File: src/rtl/time_alignment_nstage.sv
// Time-alignment and digital correction for an N-stage pipelined ADC back end.
// Each stage slice is delayed so one conversion's bits line up, then the slices are concatenated or overlap-added.
module time_alignment_nstage #(
    parameter int NUM_STAGES = 4,
    parameter int STAGE_BITS = 3,
    parameter int OVERLAP    = 0,
    localparam int OUT_W     = (OVERLAP != 0) ? (NUM_STAGES - 1) * (STAGE_BITS - 1) + STAGE_BITS
                                              : NUM_STAGES * STAGE_BITS
) (
    input  logic                             clk_i,
    input  logic                             reset_i,
    input  logic                             valid_i,
    input  logic [NUM_STAGES*STAGE_BITS-1:0] stage_data_i,
    output logic [OUT_W-1:0]                 dout_o,
    output logic                             valid_o,
    output logic                             ovf_o
);

    localparam int CNT_W = (NUM_STAGES > 1) ? $clog2(NUM_STAGES) : 1;
    localparam int SUM_W = OUT_W + 1;

    // aligned[k] is stage k's slice of the conversion whose last slice is on stage_data_i now
    logic [STAGE_BITS-1:0] aligned [NUM_STAGES];

    generate
        for (genvar gi = 0; gi < NUM_STAGES - 1; gi++) begin : g_stage
            localparam int DEPTH = NUM_STAGES - 1 - gi;

            logic [STAGE_BITS-1:0] dly_q [DEPTH];
            logic [STAGE_BITS-1:0] dly_d [DEPTH];

            always_comb begin
                dly_d = dly_q;
                if (valid_i) begin
                    dly_d[0] = stage_data_i[(NUM_STAGES - gi) * STAGE_BITS - 1 -: STAGE_BITS];
                    for (int j = 1; j < DEPTH; j++) begin
                        dly_d[j] = dly_q[j - 1];
                    end
                end
            end

            always_ff @(posedge clk_i) begin
                if (reset_i) begin
                    for (int j = 0; j < DEPTH; j++) begin
                        dly_q[j] <= '0;
                    end
                end else begin
                    dly_q <= dly_d;
                end
            end

            assign aligned[gi] = dly_q[DEPTH - 1];
        end
    endgenerate

    assign aligned[NUM_STAGES - 1] = stage_data_i[STAGE_BITS-1:0];

    // Fill counter: the line holds a whole conversion once NUM_STAGES-1 beats have been seen
    logic [CNT_W-1:0] cnt_q;
    logic [CNT_W-1:0] cnt_d;
    logic             line_full;

    assign line_full = (cnt_q == CNT_W'(NUM_STAGES - 1));

    always_comb begin
        cnt_d = cnt_q;
        if (valid_i && !line_full) begin
            cnt_d = cnt_q + CNT_W'(1);
        end
    end

    logic [OUT_W-1:0] word;
    logic             word_ovf;

    generate
        if (OVERLAP == 0) begin : g_concat
            always_comb begin
                word     = '0;
                word_ovf = 1'b0;
                for (int k = 0; k < NUM_STAGES; k++) begin
                    word[(NUM_STAGES - k) * STAGE_BITS - 1 -: STAGE_BITS] = aligned[k];
                end
            end
        end else begin : g_overlap
            logic [SUM_W-1:0] sum;

            // Adjacent stages share one weight bit; the carry out of OUT_W bits means overrange
            always_comb begin
                sum = '0;
                for (int k = 0; k < NUM_STAGES; k++) begin
                    sum = sum + (SUM_W'(aligned[k]) << ((NUM_STAGES - 1 - k) * (STAGE_BITS - 1)));
                end
                word_ovf = sum[OUT_W];
                word     = word_ovf ? {OUT_W{1'b1}} : sum[OUT_W-1:0];
            end
        end
    endgenerate

    logic [OUT_W-1:0] dout_q;
    logic [OUT_W-1:0] dout_d;
    logic             valid_q;
    logic             valid_d;
    logic             ovf_q;
    logic             ovf_d;

    always_comb begin
        dout_d  = dout_q;
        ovf_d   = ovf_q;
        valid_d = 1'b0;
        if (valid_i && line_full) begin
            dout_d  = word;
            ovf_d   = word_ovf;
            valid_d = 1'b1;
        end
    end

    always_ff @(posedge clk_i) begin
        if (reset_i) begin
            cnt_q   <= '0;
            dout_q  <= '0;
            ovf_q   <= 1'b0;
            valid_q <= 1'b0;
        end else begin
            cnt_q   <= cnt_d;
            dout_q  <= dout_d;
            ovf_q   <= ovf_d;
            valid_q <= valid_d;
        end
    end

    assign dout_o  = dout_q;
    assign valid_o = valid_q;
    assign ovf_o   = ovf_q;

endmodule

File: config.mk
export PLATFORM = ihp-sg13g2
export DESIGN_NAME = time_alignment_nstage
export DESIGN_NICKNAME = d
export VERILOG_FILES = /design/src/rtl/time_alignment_nstage.sv
export SDC_FILE = /design/constraint.sdc
export NUM_CORES = 1
export LEC_CHECK = 0
export BUFFER_PORTS_ARGS = -buffer_cell sg13g2_buf_2
export CORE_MARGIN = 25
export CORE_UTILIZATION = 35
export DETAILED_ROUTE_END_ITERATION = 6
export GPL_TIMING_DRIVEN = 1
export SYNTH_ARGS = -nofsm -noshare
export SYNTH_HDL_FRONTEND = slang
export SYNTH_SLANG_ARGS = --single-unit
File: constraint.sdc
create_clock -name clk_i -period 1.9 [get_ports clk_i]
set_clock_uncertainty 0.05 [all_clocks]
set_input_delay 0.285 -clock clk_i [delete_from_list [all_inputs] [get_ports clk_i]]
set_output_delay 0.285 -clock clk_i [all_outputs]
set_load 0.005 [all_outputs]
Word level (Yosys, flattened, before mapping)
Cells that the tools add are included.

storage, ports and cells
  output and inout bits = 14
  bits of input ports = 15
  word-level logic and storage cells = 15
  flip-flop bits (word level) = 33

cells by class
  reductions and logical operators = 3
  equal/unequal tests = 1
  add/subtract/negate cells = 1
  mux-type cells = 1

operator list
  kind                   count
  $add A2 B1 Y2 const B  1
  $eq A2 B2 Y1 const B   1
  $logic_and A1 B1 Y1    2
  $logic_not A1 Y1       1
  $mux W1                1

Depth between registers and ports, before layout
Gate-level depths: netlist of the first run.

  depth in word-level cells = 3
  depth in mapped cells = 4

Worst setup path after synthesis of the first run
Ideal clock, no wire load.

  kind = input -> register
  start = input valid_i
  end = register dout_q[10], in the netlist dout_o[10]
  arrival = 0.693 ns
  path buffers = 2
  setup slack = 1.035 ns
  stages = 4
  path through = and3_1 > buf_8 > buf_16 > mux2_1

on the way
  longest elaborated chain between the ends = 1

ends and longest elaborated chain
  element               line  RTL
  from (decl)           12    input logic valid_i,
  $logic_and A1 B1 Y1   110   if (valid_i && line_full) begin
  to (signal assigned)  125   dout_q <= dout_d;
  to (decl)             99    logic [OUT_W-1:0] dout_q;

No other way between the ends.
A chain may end at the register's enable or synchronous reset.

Worst setup path after layout of the first run
  start = register cnt_q[0]
  end = register dout_q[9], in the netlist dout_o[9]

on the way
  longest elaborated chain between the ends = 2

ends and longest elaborated chain
  element                 line  RTL
  from (decl)             59    logic [CNT_W-1:0] cnt_q;
  from (signal assigned)  124   cnt_q <= cnt_d;
  $eq A2 B2 Y1            63    assign line_full = (cnt_q == CNT_W'(NUM_STAGES - 1));
  $logic_and A1 B1 Y1     110

No other way between the ends.

==> flow_summary.yaml, run 1 <==
outcome:
  status: "finished clean"
sta:
  setup_viol: 0
  grt_setup_unrepaired: "no"
  hold_viol: 0
  period_needed_ps: 1060
  fmax_ghz: 0.939
  finalSetupTns_ps: 0
  drv_fanout: 0
  slew_headroom_pct: 91.5
  post-route-period-util_pct: 56.0
  drv_slew: 0
  tightest_slew_ps: 213
detailed_routing:
  dr.pass1.iters: 4
  postRouteAntennaNets: 0
  vias: 1038
  drt-total-wl_um: 4140
  metal2_length_um: 2170
  wire_per_inst_um: 18.7
  dr_wl_metal3_um: 1970
  vias_per_cell: 4.70
  dr_wl_metal4_um: 2
  drt_iter0_markers: 54
  drc: 0
floorplan:
  die_w_um: 139
  core_region_area_um2: 7680
  floorplan.initialDensity_pct: 36.0
  die-area_um2: 19300
  nWellTaps: 0
  ios: 29
  fp.dieH_um: 139
  rows: 23
setup_path:
  cp_max_fo: 8
  start_kind: "register"
  required_ps: 1960
  reg2regPathDepth: 3
  cp.arrival_ps: 1120
  crit_type: "register to register"
  cp-end-kind: "register"
clock_tree:
  clk_path_buf_depth: 2
  cts_root_buf: "buf_4"
  htreeDepth: 3
  postCtsResizedCells: 0
  clock_latency_ps: 220
  path_clk_slew_ps: 40
  postCtsHoldBufs: 0
  cts_setup_buffers: 0
  numClockSinks: 33
  cts_made_buffers: 9
  cts_tree: "done"
run:
  max_cap_violations: 0
global_route:
  grt_overflow: 0
  antenna_found_initial: 0
  grt_first_pass_wirelength_um: 6760
  grtUsageTotal_pct: 3.29
  grt_start_max_net_pins: 9
  grt_pass1_vias: 1111
hold_path:
  min_path_cells: 3
  hp-class: "input port to register"
synthesis:
  syn_avg_cell_area_um2: 19.1
  synth_area_um2: 2770
  synthCells: 145
  ys_types: 19
  yosys_warnings: 1
  synth_seq_cells: 33
  ys_seq_area_share_pct: 58.4
place:
  dp_hpwl_um: 3180
  dp_cells: 205
  place_congestion: 0.482
  port_buffers: 27
layout:
  antenna_cells: 0
  area_growth_pct: 20.8
  fillCellCount: 479
  fin_nets: 231
  drive_above_1_share_pct: 16.3
  final_cells: 221
  post-route-util_pct: 43.5
power_and_ir_drop:
  max-vdd-ir-drop_mv: 1.99
  leakagePower_nw: 282
  p_per_area_nw_per_um2: 413
[final cells by class]
type                       instances  area [um2]  area share [%]
tie                               34         247            7.38
inverter                           1        5.44           0.163
clock inverter                     7        38.1            1.14
clock buffer                       9         131            3.91
multi-input combinational         97         965            28.9
sequential                        33        1620            48.4
timing repair buffer              40         339            10.2
[per-layer routing]
layer / share of wire [%] / vias to the layer above / global-route usage (%)
Metal5: 0 / - / 0
Metal4: 0.048 / 0 / 0
Metal3: 47 / 2 / 5.19
Metal2: 52 / 430 / 8.31
Metal1: - / 606 / -
[state kept, by name (all words and copies together), names as in the netlist]
signal         flops
aligned            6
cnt_q              2
dout_o            12
g_stage.dly_q     12
valid_o            1
[worst max-delay path: stages (launching register included)]
cell and delay [ps]:
dfrbpq_1 210, and3_1 240, buf_1 250, mux2_1 210
[metrics by stage]
| step | worst slack, ps | area, um2 | hold WS [ps] | total power [mW] |
|---|---|---|---|---|
| 2_1_floorplan | 1030 | 3000 | 218 | 1.02 |
| 3_3_place_gp | 732 | 3170 | 231 | 1.04 |
| 3_5_place_dp | 704 | 3170 | 237 | 1.04 |
| 4_1_cts | 819 | 3340 | 176 | 1.40 |
| 5_1_grt | 762 | 3340 | 169 | 1.43 |
| 6_report | 835 | 3340 | 185 | 1.38 |
[synth_stat cells (all sizes together)]
cell    count  area (um2)
dfrbpq     33        1620
nor2b      24         218
a21oi      19         172
nand2      18         131
nand2b     18         163
buf        12         165
mux2       12         218
and3        2        25.4
and2        1        9.07
inv         1        5.44
nand3b      1        12.7
nor2        1        7.26
or2         1        9.07
tiehi       1        7.26
tielo       1        7.26
[worst paths after layout]
| check | from | to | slack [ps] |
|---|---|---|---|
| max | cnt_q[0] | dout_o[9] | 840 |
| min | stage_data_i[3] | g_stage[2].dly_q[0] | 180 |
| max reg2reg | cnt_q[0] | dout_o[9] | 840 |
| min reg2reg | cnt_q[1] | cnt_q[1] | 240 |
[cell families (layout without fill, tap and decap cells)]
kind of cell	Yosys count	after routing	share of synthesized area, %
muxes	12	12	7.87
other	2	34	0.525
and+or+nand+nor	66	66	20.8
DFF	33	33	58.4
AOI/OAI and AO/OA	19	19	6.23
buffers and inverters	13	57	6.16
[power breakdown]
group	switching (mW)	internal, mW	total [mW]
sequential	0.00564	0.960	0.966
combinational	0.0321	0.0306	0.0627
clock	0.168	0.184	0.353
total	0.206	1.17	1.38
[placed cells by master (no fill, tap or decap)]
cell type,count
dfrbpq_1,33
buf_4,9
nand2_1,18
buf_1,13
mux2_1,12
nor2_1,1
nand3b_1,1
and3_1,2
inv_1,8
tiehi,33
tielo,1
nand2b_1,18
and2_1,1
a21oi_1,19
or2_1,1
buf_2,27
nor2b_1,24
(Power assumes the default switching activity.)
==> run 2: changes to the inputs <==
- clock period: 1.9 -> 1.02 ns (I/O delays scaled with it)
==> flow_summary.yaml, run 2 (synthesis gave the netlist of run 1 again) <==
layout:
  drive_above_1_share_pct: 17.5
  post-route-util_pct: 44.0
  area_growth_pct: 22.2
  antenna_cells: 0
  fin_nets: 233
  final_cell_mix: "dfrbpq_1, tiehi, buf_2"
sta:
  grt_setup_unrepaired: "no"
  drv_fanout: 0
  period_needed_ps: 835
  setup_viol: 0
  finalSetupTns_ps: 0
  slew_headroom_pct: 94.4
  tightest_slew_ps: 142
  drv_slew: 0
  fmax_ghz: 1.20
  hold_viol: 0
  post-route-period-util_pct: 81.9
detailed_routing:
  vias_per_cell: 4.67
  postRouteAntennaNets: 0
  drc: 0
  dr.pass1.iters: 4
  drt_iter0_markers: 29
  drt-total-wl_um: 4030
  vias: 1041
  wire_per_inst_um: 18.0
global_route:
  antenna_found_initial: 0
  grt_overflow: 0
  grt_first_pass_wirelength_um: 6660
  grtUsageTotal_pct: 3.18
  grt_pass1_vias: 1142
  grt_start_max_net_pins: 9
setup_path:
  start_kind: "register"
  path_cells: "and3_1 > buf_2 > mux2_1"
  cp_max_fo: 4
  crit_type: "register to register"
  critPathMaxStageDelay_ps: 210
  required_ps: 1070
  cp.arrival_ps: 890
  cp-end-kind: "register"
  slowest_stage: "dfrbpq_1"
floorplan:
  die_w_um: 139
  nWellTaps: 0
  die-area_um2: 19300
  core_region_area_um2: 7680
  floorplan.initialDensity_pct: 36.0
  fp.dieH_um: 139
  ios: 29
  rows: 23
clock_tree:
  postCtsResizedCells: 0
  clk_path_buf_depth: 2
  cts_tree: "done"
  path_clk_slew_ps: 40
  clock_latency_ps: 220
  cts_setup_buffers: 0
  cts_made_buffers: 9
  htreeDepth: 3
  numClockSinks: 33
  postCtsHoldBufs: 0
  cts_root_buf: "buf_4"
power_and_ir_drop:
  p_per_area_nw_per_um2: 761
  max-vdd-ir-drop_mv: 7.30
  leakagePower_nw: 279
place:
  dp_hpwl_um: 3180
  port_buffers: 27
  place_congestion: 0.493
hold_path:
  hp-class: "input port to register"
outcome:
  status: "finished clean"
run:
  max_cap_violations: 0
## run 2: layout make-up
type / instances / area, um2
clock inverter: 7 / 38.1
sequential: 33 / 1620
inverter: 1 / 5.44
timing repair buffer: 42 / 379
tie: 34 / 247
fill: 486 / 4300
multi-input combinational: 97 / 965
clock buffer: 9 / 131
## run 2: report_power, final
part / total (mW) / internal (mW) / switching (mW)
Clock: 0.654 / 0.343 / 0.311
Sequential: 1.80 / 1.79 / 0.0107
Combinational: 0.121 / 0.0601 / 0.0608
## run 2: routing by layer
| metal | GRT usage (%) | wire, um | up-vias |
|---|---|---|---|
| Metal5 | 0 | 0 | - |
| Metal4 | 0 | 3 | 0 |
| Metal3 | 5.57 | 1940 | 2 |
| Metal2 | 7.30 | 2080 | 429 |
| Metal1 | - | - | 610 |
## run 2: stage by stage
step | worst slack [ps] | instance area [um2] | hold slack, ps | total power, mW | cells
5_1_grt | 140 | 3380 | 38.6 | 2.69 | 223
3_5_place_dp | 118 | 3210 | 235 | 1.94 | 207
6_report | 185 | 3380 | 54.7 | 2.57 | 223
4_1_cts | 170 | 3380 | 43.4 | 2.60 | 223
2_1_floorplan | 229 | 3000 | 207 | 1.91 | 177
3_3_place_gp | 127 | 3210 | 234 | 1.94 | 207
## run 2: worst max-delay path, delay by kind of cell (launching register included)
kind / cells / cell delay (ps)
flip-flops: 1 / 210
multiplexers: 1 / 160
buffers and inverters: 1 / 130
AND/OR/NAND/NOR: 1 / 180
## run 2: final timing paths
path | start | end | slack (ps) | cells after the start
worst min register to register | cnt_q[1] | cnt_q[1] | 240 | 2
worst max register to register | cnt_q[0] | dout_o[4] | 180 | 3
worst min-delay path | stage_data_i[8] | g_stage[1].dly_q[5] | 50 | 3
worst max-delay path | cnt_q[0] | dout_o[4] | 180 | 3
